## src/rtl/alu_sequencer_pkg.sv

```systemverilog
// Shared encodings for the ALU issuing sequencer: op codes, FSM states and
// the attached ALU's pipeline latencies.
package alu_sequencer_pkg;

  typedef enum logic [1:0] {
    OP_ADD = 2'd0,
    OP_SUB = 2'd1,
    OP_MUL = 2'd2,
    OP_RSV = 2'd3
  } op_t;

  typedef enum logic [2:0] {
    ST_IDLE    = 3'd0,
    ST_EXEC    = 3'd1,
    ST_SETTLE  = 3'd2,
    ST_CAPTURE = 3'd3,
    ST_RESP    = 3'd4
  } state_t;

  // Edges from operand change to a valid result, and to a valid zero flag.
  localparam int ALU_RES_LAT = 1;
  localparam int ALU_Z_LAT   = 2;

endpackage

```

## src/rtl/alu_sequencer.sv

```systemverilog
// Issues one op at a time to a registered ALU, waits out its result and
// zero-flag latency, then presents the result on a valid/ready response port.
module alu_sequencer
  import alu_sequencer_pkg::*;
#(
  parameter int N     = 8,
  parameter int CNT_W = 16
) (
  input  logic             clk,
  input  logic             rst,
  input  logic             req_valid,
  output logic             req_ready,
  input  logic [1:0]       req_op,
  input  logic [N-1:0]     req_a,
  input  logic [N-1:0]     req_b,
  output logic [N-1:0]     alu_in1,
  output logic [N-1:0]     alu_in2,
  output logic [1:0]       alu_op,
  input  logic [N-1:0]     alu_out,
  input  logic [N-1:0]     alu_z,
  output logic             rsp_valid,
  input  logic             rsp_ready,
  output logic [N-1:0]     rsp_data,
  output logic             rsp_zero,
  output logic             rsp_err,
  output logic [CNT_W-1:0] ops_done
);

  state_t state, state_nxt;

  logic accept;
  logic reserved;

  assign reserved = (req_op == OP_RSV);
  assign accept   = (state == ST_IDLE) && req_valid;

  always_ff @(posedge clk or posedge rst) begin
    if (rst) state <= ST_IDLE;
    else     state <= state_nxt;
  end

  // NOTE: every output of this block gets a default before the case so no
  // path leaves a signal unassigned and no latch is inferred.
  always_comb begin
    state_nxt = state;
    req_ready = 1'b0;
    rsp_valid = 1'b0;
    unique case (state)
      ST_IDLE: begin
        req_ready = 1'b1;
        if (req_valid) state_nxt = reserved ? ST_RESP : ST_EXEC;
      end
      ST_EXEC:    state_nxt = ST_SETTLE;
      ST_SETTLE:  state_nxt = ST_CAPTURE;
      ST_CAPTURE: state_nxt = ST_RESP;
      ST_RESP: begin
        rsp_valid = 1'b1;
        if (rsp_ready) state_nxt = ST_IDLE;
      end
      default: state_nxt = ST_IDLE;
    endcase
  end

  // Operands stay on the ALU between requests so its output never wanders;
  // the zero flag is sampled only at CAPTURE, once its extra lag has elapsed.
  always_ff @(posedge clk or posedge rst) begin
    if (rst) begin
      alu_in1  <= '0;
      alu_in2  <= '0;
      alu_op   <= OP_ADD;
      rsp_data <= '0;
      rsp_zero <= 1'b0;
      rsp_err  <= 1'b0;
      ops_done <= '0;
    end else begin
      if (accept && !reserved) begin
        alu_in1 <= req_a;
        alu_in2 <= req_b;
        alu_op  <= req_op;
      end
      if (accept && reserved) begin
        rsp_data <= '0;
        rsp_zero <= 1'b0;
        rsp_err  <= 1'b1;
      end
      if (state == ST_CAPTURE) begin
        rsp_data <= alu_out;
        rsp_zero <= alu_z[0];
        rsp_err  <= 1'b0;
      end
      if (state == ST_RESP && rsp_ready) ops_done <= ops_done + 1'b1;
    end
  end

endmodule

```

## config.mk

```make
export PLATFORM = asap7
export DESIGN_NAME = alu_sequencer
export DESIGN_NICKNAME = d
export VERILOG_FILES = /design/src/rtl/alu_sequencer_pkg.sv /design/src/rtl/alu_sequencer.sv
export SDC_FILE = /design/constraint.sdc
export NUM_CORES = 1
export LEC_CHECK = 0
export BUFFER_PORTS_ARGS = -buffer_cell BUFx4_ASAP7_75t_R
export CAP_MARGIN = 10
export CORE_MARGIN = 1
export CORE_UTILIZATION = 45
export CORNER = BC
export CTS_CLUSTER_DIAMETER = 8
export CTS_CLUSTER_SIZE = 10
export DETAILED_ROUTE_END_ITERATION = 16
export GPL_TIMING_DRIVEN = 0
export PLACE_DENSITY = 0.75
export SLEW_MARGIN = 30
export SYNTH_ARGS = -nofsm -noshare
export SYNTH_HDL_FRONTEND = slang
export SYNTH_SLANG_ARGS = --single-unit
```

## constraint.sdc

```tcl
# times in ps, capacitances in fF
create_clock -name clk -period 428 [get_ports clk]
set_clock_uncertainty 10 [all_clocks]
set_input_delay 42.8 -clock clk [delete_from_list [all_inputs] [get_ports clk]]
set_output_delay 42.8 -clock clk [all_outputs]
set_load 0.5 [all_outputs]
```

==> results of run 1 <==
power breakdown:
| group | leakage [nW] | switching (mW) | internal, mW | total [mW] |
|---|---|---|---|---|
| registers | 5.56 | 0.0418 | 0.255 | 0.297 |
| logic | 15.2 | 0.143 | 0.238 | 0.381 |
| clock network | 0.647 | 0.0531 | 0.0437 | 0.0968 |
worst register-to-register path, stage delays in order, from the launching register on:
cell,delay (ps)
DFFASRHQNx1,66
NAND2x2,15
OR5x1,47
BUFx6f,23
OR5x1,34
XNOR2x1,11
final timing paths:
| path | from | to |
|---|---|---|
| max reg2reg | state[1]$_DFFE_PP0P_ | ops_done[14]$_DFFE_PP0P_ |
| min | alu_out[2] | rsp_data[2]$_DFFE_PP0P_ |
| min reg2reg | ops_done[15]$_DFFE_PP0P_ | ops_done[15]$_DFFE_PP0P_ |
| min in group asynchronous | rst | alu_in2[5]$_DFFE_PP0P_ |
| max in group asynchronous | rst | ops_done[4]$_DFFE_PP0P_ |
| max | state[1]$_DFFE_PP0P_ | ops_done[14]$_DFFE_PP0P_ |
per-stage QoR:
stage | hold slack (ps) | instance area, µm² | std cells
CTS | 7.056 | 44.28 | 395
detailed placement | 32.20 | 43.43 | 387
finish | 7.581 | 44.28 | 395
floorplan | 30.88 | 33.91 | 251
global route | 4.702 | 44.28 | 395
global placement | 31.63 | 43.42 | 387
kinds of logic after synthesis:
| logic type | share of synthesized area, % |
|---|---|
| buffers and inverters | 8.867 |
| AO/OA/AOI/OAI | 15.86 |
| flip-flops | 55.85 |
| AND/OR/NAND/NOR | 10.92 |
| XOR/XNOR | 8.364 |
| other | 0.1371 |
layout make-up:
class / count / area [µm²] / area share (%)
plain buffers: 9 / 0.7727 / 1.745
clock buffers: 7 / 0.7727 / 1.745
clock inverters: 1 / 0.07290 / 0.1646
inverters: 47 / 2.070 / 4.676
multi-input cells: 101 / 11.21 / 25.32
flip-flops and latches: 47 / 17.82 / 40.24
well taps: 60 / 1.750 / 3.951
tie cells: 47 / 2.056 / 4.643
repair buffers: 76 / 7.757 / 17.52
state kept, by name (all words and copies together), names as in the netlist:
name	flops
ops_done	16
rsp_data	8
rsp_zero	1
alu_in1	8
rsp_err	1
alu_op	2
state	3
alu_in2	8
cell usage in the layout (no fill, tap or decap), types with 5 or more instances in the layout:
cell type / n
BUFx2: 10
XNOR2x2: 8
INVx1: 46
BUFx4: 76
AO21x1: 17
XNOR2x1: 7
TIEHIx1: 47
OR4x1: 7
OR5x1: 5
AO32x1: 9
OR3x1: 5
OA21x2: 19
DFFASRHQNx1: 47
per-layer routing:
metal / up-vias / share of wire (%) / GRT usage (%)
M1: 865 / - / -
M2: 1189 / 34 / 13.94
M3: 117 / 47 / 14.15
M4: 52 / 9.4 / 3.769
M5: 0 / 8.3 / 4.035
M6: 0 / 0 / 0
M7: - / 0 / 0
==> summary.txt, run 1 <==
Status
  • Outcome: finished, final reports clean

Critical path
  • Most used cell, CP: OR5x1
  • Required time worst endpoint: around 440 ps
  • CP Depth: 5
  • WP buf/inv: 1
  • Crit path max-delay cell type: DFFASRHQNx1
  • Delay-heaviest family, CP: simple AND/OR/NAND/NOR gates
  • Max FO, Critical Path: 10
  • Crit path capture type: register
  • Critical path, cell by cell: NAND2x2 > OR5x1 > BUFx6f > OR5x1 > XNOR2x1
  • Kind of critical path: reg -> reg
  • CP arrival: 236 ps
  • Critical Path Source Type: register
  • R2R setup slack: about 210 ps
  • Crit-path max cell delay: 66 ps
  • Worst Reg-to-Reg Cells: 5

Routing
  • Routed wl M4: about 58 µm
  • Iteration-0 DRC count of the detailed router: slightly below 90
  • M2 WL: 212 µm
  • Final WL: 615 µm
  • Vias/cell: around 5.6
  • Vias: 2223
  • M3 wire length: 292 µm
  • Residual DRC count: 0
  • Drt first pass iters: 4
  • DR WL/cell: 1.557 µm
  • Final ANT Viol Nets: 0

Clock network
  • Number of gates resized after CTS: 0
  • Max clock buf depth: 2
  • Root Buffer: BUFx2
  • Num CTS Buffers: 5
  • Sink Count: 47
  • Htree depth: 2
  • CTS tree: built
  • Hold buffers post-CTS: 0
  • Clock Latency Late Sink: 41 ps
  • Setup Buffers After CTS: 0
  • Clock transition at path regs: 32 ps

Pwr
  • Static Leakage: 21.37 nW
  • Overall Power: between 0.7 and 0.8 mW
  • PwrDens: 17500 nW/µm²
  • Worst vdd ir: 3051 µV

STA
  • Worst Tran Pin Value: 160.4 ps
  • Unrepaired setup endpoints after global routing: false
  • Setup TNS: 0 ps
  • Slew Limit Fails: 0
  • Fmax: 4550 MHz
  • Tmin final: around 220 ps
  • Relative slew slack: 49.89%
  • Final worst setup slack: 208.2 ps
  • Final cycle utilization of the critical path: between 50% and 60%
  • Final hold violations: 0
  • # setup viols final: 0

Placed design
  • Dpl hpwl: approximately 480 µm
  • GP Congestion: 0.5130
  • Place WS: between 200 and 250 ps
  • Buffers added on ports: 76

Floorplan
  • Initial Util: 47.05%
  • Core Rows: 30
  • Die width: between 10 and 15 µm
  • Io pins: 84
  • Core area: just under 70 µm²
  • Die Ht: about 10 µm
  • Die footprint: 108.6 µm²

Global route
  • Global-route wire length before repair: 1016 µm
  • Number of global-route vias before repair: 2244
  • Total Routing Usage GR: 7.258%
  • Pin count of the biggest net entering global routing: 48
  • GRT overflow: 0

Logic synthesis
  • Cells after Synth: 205
  • Mapped cell area: 31.90 µm²
  • Synth Flop Type: DFFASRHQNx1
  • Yosys top cell area share: between 50% and 60%
  • Yosys reg bits: 47
  • Post-synthesis sequential area ratio: a little under three fifths
  • Most frequent cells after synthesis: DFFASRHQNx1 (47), INVx1 (47), OA21x2 (19), AO21x1 (17), AO32x1 (9)
  • FFs w/ async S/R, synth: between 90% and 100%
  • Syn avg cell area: 0.1556 µm²
  • Yosys top cell by area: DFFASRHQNx1
  • Yosys warns: 1
  • Area contributors post-synth: DFFASRHQNx1 (56%), INVx1 (6.4%), OA21x2 (6.1%), AO21x1 (4.7%), XNOR2x2 (4.0%)
  • Synth cell types: 26

Final layout
  • Fin nets: 372
  • Share of the core filled with cells: about 65%
  • Area grow syn2layout: 38.80%
  • Fillers: 368
  • Antenna diodes: 0
  • Share of cells above drive strength 1: 38.51%

Worst hold path
  • Hold Path Class: in -> reg
  • Hold Crit Depth: 2

Run
  • Max-Cap Viols: 0
No activity file was read; power rests on OpenSTA's default activity.
==> run 2: changes to the inputs <==
--- a/config.mk
+++ b/config.mk
@@ -5,6 +5,7 @@
 export SDC_FILE = /design/constraint.sdc
 export NUM_CORES = 1
 export LEC_CHECK = 0
+export ABC_AREA = 1
 export BUFFER_PORTS_ARGS = -buffer_cell BUFx4_ASAP7_75t_R
 export CAP_MARGIN = 10
 export CORE_MARGIN = 1
@@ -14,7 +15,7 @@
 export CTS_CLUSTER_SIZE = 10
 export DETAILED_ROUTE_END_ITERATION = 16
 export GPL_TIMING_DRIVEN = 0
-export PLACE_DENSITY = 0.75
+export PLACE_DENSITY = 0.76
 export SLEW_MARGIN = 30
 export SYNTH_ARGS = -nofsm -noshare
 export SYNTH_HDL_FRONTEND = slang
==> constraint.sdc (replaced) <==
# times in ps, capacitances in fF
create_clock -name clk -period 200 [get_ports clk]
set_clock_uncertainty 10 [all_clocks]
set_input_delay 20 -clock clk [delete_from_list [all_inputs] [get_ports clk]]
set_output_delay 20 -clock clk [all_outputs]
set_load 0.5 [all_outputs]
==> run 2 against run 1 <==
Net effect:
- the flow now finishes with violations (hold timing)
- critical path depth increased by 1
- first-iteration DRC count unchanged
- hold slack got worse by 9.1 ps
- sequential share of layout area decreased by 6.1 points
- synthesized cell count increased by 27%
- total power increased by 120%
- clock power increased by 97%
- count of clock-buffer cells in the layout increased by 1
- utilization decreased by 0.37 points
- highest routed layer unchanged
==> summary.txt, run 2 <==
Status
  • Outcome: finished, violations left
  • Failing checks: hold timing

Final layout
  • Fin nets: 466
  • Area grow syn2layout: 41.74%
  • Fillers: 442
  • Most frequent cells in the layout: BUFx4 (76), INVx1 (56), DFFASRHQNx1 (47), TIEHIx1 (47), BUFx2 (43)
  • Antenna diodes: 0
  • Share of cells above drive strength 1: 38.23%
  • Register area: 17.82 µm²
  • Multi-input logic area: roughly 15 µm²
  • Max reg flops: 16
  • Most flops, register: ops_done
  • Most common cell after layout, fill and taps aside: BUFx4

Routing
  • Final WL: 737 µm
  • Vias: 2768
  • Residual DRC count: 0
  • DR WL/cell: around 1.5 µm
  • Drt first pass iters: 2
  • Final ANT Viol Nets: 0
  • Iteration-0 DRC count of the detailed router: between 80 and 90
  • Vias/cell: ~5.6

Pwr
  • Worst vdd ir: 8138 µV
  • PwrDens: 33360 nW/µm²
  • Static Leakage: 26.84 nW

Clock network
  • Clock Latency Late Sink: approximately 41 ps
  • Root Buffer: BUFx2
  • Htree depth: 2
  • Max clock buf depth: 2
  • Sink Count: 47
  • Num CTS Buffers: 5
  • Clock transition at path regs: around 30 ps
  • CTS tree: built

Floorplan
  • Initial Util: between 40 and 50%
  • Die footprint: 122.0 µm²
  • Die width: 11.04 µm
  • Die Ht: 11.04 µm
  • Core Rows: 33
  • Core area: about 80 µm²
  • Io pins: 84

Worst hold path
  • Hold Path Class: in -> async

Logic synthesis
  • Synth cell types: 27
  • FFs w/ async S/R, synth: 100.0%
  • Yosys top cell by area: DFFASRHQNx1
  • Most frequent cells after synthesis: INVx1 (57), DFFASRHQNx1 (47), AND3x1 (32), NOR2x1 (26), AO21x1 (19)
  • Yosys top cell area share: between 40 and 50%
  • Cells after Synth: 261
  • Area contributors post-synth: DFFASRHQNx1 (48%), AND3x1 (7.6%), INVx1 (6.8%), NOR2x1 (6.2%), AO21x1 (4.5%)
  • Yosys warns: 1
  • Syn avg cell area: approximately 0.14 µm²
  • Post-synthesis sequential area ratio: 48.40%
  • Yosys reg bits: 47
  • Synth Flop Type: DFFASRHQNx1
  • Most frequent cell after synthesis: INVx1
  • Mapped cell area: ~37 µm²

Run
  • Max-Cap Viols: 0

STA
  • Worst Tran Pin Value: 162.7 ps
  • Slew Limit Fails: 0
  • Final hold violations: 1
  • Fmax: between 5000 and 6000 MHz
  • Hold Slack: -1.526 ps
  • Final worst setup slack: 6.581 ps
  • Unrepaired setup endpoints after global routing: false
  • # setup viols final: 0
  • Final cycle utilization of the critical path: 96.71%
  • Relative slew slack: around 50%
  • Tmin final: 193.4 ps
  • Setup TNS: 0 ps

Placed design
  • GP Congestion: ~0.53
  • Place WS: around 8.3 ps
  • Buffers added on ports: 76
  • Dpl hpwl: 543.9 µm

Global route
  • Busiest grt layer: M2
  • M2 Use GR: about 17%
  • Total Routing Usage GR: approximately 7.7%
  • Pin count of the biggest net entering global routing: 48
  • M4 Usage GRT: about 2.6%
  • M3 Use GR: 15.42%
  • GRT overflow: 0
  • Global-route wire length before repair: between 1000 and 1500 µm
  • Number of global-route vias before repair: 2747

Critical path
  • CP arrival: 211 ps
  • Required time worst endpoint: between 200 and 250 ps
  • Max FO, Critical Path: 10
  • R2R setup slack: 7 ps
  • Critical Path Source Type: register
  • Crit path capture type: register
  • Kind of critical path: reg -> reg
-- run 2: what timing repair did --
action                                  4_1_cts  5_1_grt
hold endpoints to repair                     29        0
resized for setup                             0        1
setup buffers                                 5        4
gates cloned                                  0        0
endpoints found under the setup margin        2        4
hold buffers                                 30        0
pin swaps                                     1        1
-- run 2: layout make-up --
class / count / share of cell area [%]
plain buffers: 8 / 1.621
flip-flops and latches: 47 / 34.14
well taps: 66 / 3.688
inverters: 58 / 4.918
tie cells: 47 / 3.940
repair buffers: 115 / 20.62
clock buffers: 8 / 1.425
multi-input cells: 146 / 29.65
-- run 2: final timing paths --
kind                                    startpoint                 endpoint  cells after the start
hold reg to reg            ops_done[4]$_DFFE_PP0P_  ops_done[4]$_DFFE_PP0P_                      1
max in group asynchronous                      rst  rsp_data[5]$_DFFE_PP0P_                      2
hold / removal                                 rst  ops_done[2]$_DFFE_PP0P_                      2
min in group clk                          req_a[0]   alu_in1[0]$_DFFE_PP0P_                      4
setup reg to reg              state[0]$_DFFE_PP0P_  ops_done[2]$_DFFE_PP0P_                      6
setup / recovery              state[0]$_DFFE_PP0P_  ops_done[2]$_DFFE_PP0P_                      6
-- run 2: kinds of logic (layout without fill, tap and decap cells) --
group / after synthesis / count (layout) / share of synthesized area [%]
simple gates: 99 / 99 / 28.04
flops: 47 / 47 / 48.40
xor+xnor: 7 / 7 / 3.050
other cells: 1 / 47 / 0.1188
buf+inv: 67 / 189 / 9.465
compound gates: 40 / 40 / 10.93
-- run 2: worst max-delay path: stages (launching register included) --
cell	delay (ps)
DFFASRHQNx1	53
NAND2x2	17
BUFx4f	19
NOR3x2	16
BUFx12f	20
NAND2x1	14
XOR2x2	27
-- run 2: report_power, final --
group | leakage (nW) | switching [mW] | total (mW) | internal [mW]
clock network | 0.533 | 0.110 | 0.191 | 0.0807
registers | 5.29 | 0.0758 | 0.600 | 0.524
logic | 21.0 | 0.429 | 0.949 | 0.521
total | 26.8 | 0.615 | 1.74 | 1.13
-- run 2: metrics by stage --
stage	hold slack, ps	instances	total power [mW]	utilization, %	area, µm²
final	-1.526	495	1.741	64.94	52.18
after global routing	2.069	495	1.810	64.94	52.18
after CTS	2.889	492	1.736	64.58	51.89
after detailed placement	24.98	449	1.506	60.39	48.52
after global placement	24.58	449	1.496	60.37	48.51
after floorplan	5.303	307	1.185	-	38.83
-- run 2: metal layers --
metal | vias to the layer above | routed length, µm
M1 | 1089 | -
M2 | 1478 | 267
M3 | 159 | 359
M4 | 42 | 74
M5 | 0 | 36
M6 | 0 | 0
M7 | - | 0
==> run 3: changes to the inputs <==
--- a/config.mk
+++ b/config.mk
@@ -8,7 +8,7 @@
 export ABC_AREA = 1
 export BUFFER_PORTS_ARGS = -buffer_cell BUFx4_ASAP7_75t_R
 export CAP_MARGIN = 10
-export CORE_MARGIN = 1
+export CORE_MARGIN = 1.5
 export CORE_UTILIZATION = 45
 export CORNER = BC
 export CTS_CLUSTER_DIAMETER = 8
==> run 3 against run 2 <==
Net effect:
- the run still ends with hold timing unresolved
- design area is 0.11% lower
- clock power up 4%
- largest power group unchanged
- highest routed layer unchanged
- total power increased by 0.31%
- sequential power rose by 0.8%
- critical endpoint unchanged
- die area up 19%
- hold slack got worse by 1.3 ps
- non-clock buffer count fell by 1
- global-route usage shrank 1.1 points
- sequential cell count is the same
==> summary.txt, run 3 (synthesis gave the netlist of run 2 again) <==
Status
  • Outcome: finished, violations left
  • Failing checks: hold timing

Critical path
  • Critical Path Source Type: register
  • CP arrival: around 210 ps
  • Crit-path max cell delay: about 53 ps
  • Crit path capture type: register
  • Max FO, Critical Path: 10
  • Required time worst endpoint: 218 ps
  • Crit path max-delay cell type: DFFASRHQNx1
  • Kind of critical path: reg -> reg
  • Critical path, cell by cell: NAND2x2 > BUFx4f > NOR3x2 > BUFx12f > NAND2x1 > XOR2x2

Routing
  • Vias/cell: 5.643
  • Routed wl M4: 75 µm
  • Residual DRC count: 0
  • Final WL: 776 µm
  • M3 wire length: 373 µm
  • Final ANT Viol Nets: 0
  • Iteration-0 DRC count of the detailed router: 49
  • DR WL/cell: approximately 1.6 µm
  • M2 WL: just under 300 µm
  • Vias: around 2800
  • Drt first pass iters: 2

Final layout
  • Share of the core filled with cells: between 60 and 70%
  • Max reg flops: 16
  • Most flops, register: ops_done
  • Fin nets: between 400 and 500
  • Antenna diodes: 0
  • Area grow syn2layout: 41.58%
  • Share of cells above drive strength 1: a little under two fifths
  • Most common cell after layout, fill and taps aside: BUFx4
  • Most frequent cells in the layout: BUFx4 (76), INVx1 (56), DFFASRHQNx1 (47), TIEHIx1 (47), BUFx2 (41)
  • Fin cells: 493

Placed design
  • Place WS: ~9.5 ps
  • Dpl hpwl: between 500 and 600 µm
  • Placed insts: 449
  • Buffers added on ports: 76
  • GP Congestion: 0.5240

Clock network
  • Max clock buf depth: 2
  • Num CTS Buffers: 5
  • Htree depth: 2
  • Sink Count: 47
  • Clock transition at path regs: around 30 ps
  • Clock Latency Late Sink: 41 ps
  • Root Buffer: BUFx2
  • CTS tree: built

Floorplan
  • Io pins: 84
  • Die Ht: 12.04 µm
  • Core Rows: 33
  • Die footprint: approximately 150 µm²
  • Initial Util: 45.82%
  • Core area: 80.35 µm²
  • Die width: approximately 12 µm

STA
  • Fmax: 5198 MHz
  • Unrepaired setup endpoints after global routing: true
  • # setup viols final: 0
  • Final worst setup slack: 7.615 ps
  • Setup TNS: 0 ps
  • Slew Limit Fails: 0
  • Hold Slack: -2.785 ps
  • Final hold violations: 2
  • Relative slew slack: 48.73%
  • Final cycle utilization of the critical path: 96.19%
  • Tmin final: around 190 ps
  • Worst Tran Pin Value: 164.1 ps

Pwr
  • Worst vdd ir: roughly 8100 µV
  • PwrDens: between 30000 and 40000 nW/µm²
  • Static Leakage: 26.83 nW

Global route
  • M3 Use GR: 13.11%
  • Pin count of the biggest net entering global routing: 48
  • GRT overflow: 0
  • Busiest grt layer: M2
  • M4 Usage GRT: 2.703%
  • Number of global-route vias before repair: ~2700
  • Global-route wire length before repair: 1279 µm
  • M2 Use GR: 14.51%
  • Total Routing Usage GR: 6.616%

Run
  • Max-Cap Viols: 0

Worst hold path
  • Hold Path Class: in -> async
-- run 3: layout make-up --
type | count | area [µm²]
clock buffer | 7 | 0.7727
fill | 446 | 28.23
multi-input combinational | 146 | 15.47
inverter | 58 | 2.566
buffer | 8 | 0.8456
sequential | 47 | 17.82
tap | 66 | 1.925
tie | 47 | 2.056
timing repair buffer | 114 | 10.67
-- run 3: metal layers --
layer,vias to the layer above,share of wire (%)
M2,1497,38
M1,1086,-
M3,159,48
M7,-,0
M4,40,9.7
M5,0,4.1
M6,0,0
-- run 3: path summary, 6_finish.rpt --
kind / start / to / slack, ps / cells past startpoint
min in group clk: req_a[0] / alu_in1[0]$_DFFE_PP0P_ / 4 / 4
worst min-delay path: rst / ops_done[2]$_DFFE_PP0P_ / -3 / 2
worst min register to register: ops_done[4]$_DFFE_PP0P_ / ops_done[4]$_DFFE_PP0P_ / 36 / 1
max in group asynchronous: rst / alu_in1[3]$_DFFE_PP0P_ / 140 / 2
worst max register to register: state[0]$_DFFE_PP0P_ / ops_done[2]$_DFFE_PP0P_ / 8 / 6
worst max-delay path: state[0]$_DFFE_PP0P_ / ops_done[2]$_DFFE_PP0P_ / 8 / 6
-- run 3: stage by stage --
stage / power (mW) / cell area (µm²)
6_report: 1.746 / 52.12
5_1_grt: 1.817 / 52.12
4_1_cts: 1.750 / 51.92
3_5_place_dp: 1.512 / 48.52
3_3_place_gp: 1.502 / 48.51
2_1_floorplan: 1.185 / 38.83
-- run 3: report_power, final --
group	switching, mW	total, mW	internal, mW
logic	0.426	0.942	0.516
registers	0.0805	0.605	0.524
clock network	0.108	0.199	0.0905
-- run 3: what timing repair did --
| action | CTS | global route |
|---|---|---|
| hold buffers | 30 | 0 |
| endpoints found under the setup margin | 2 | 4 |
| pin swaps | 1 | 1 |
| setup buffers | 5 | 3 |
| hold endpoints to repair | 29 | 0 |
| resized for setup | 0 | 1 |
-- run 3: worst max-delay path, delay by kind of cell, from the launching register on --
kind | cells | cell delay [ps]
buffers and inverters | 2 | 40
flip-flops | 1 | 53
AND/OR/NAND/NOR | 3 | 47
XOR/XNOR | 1 | 27
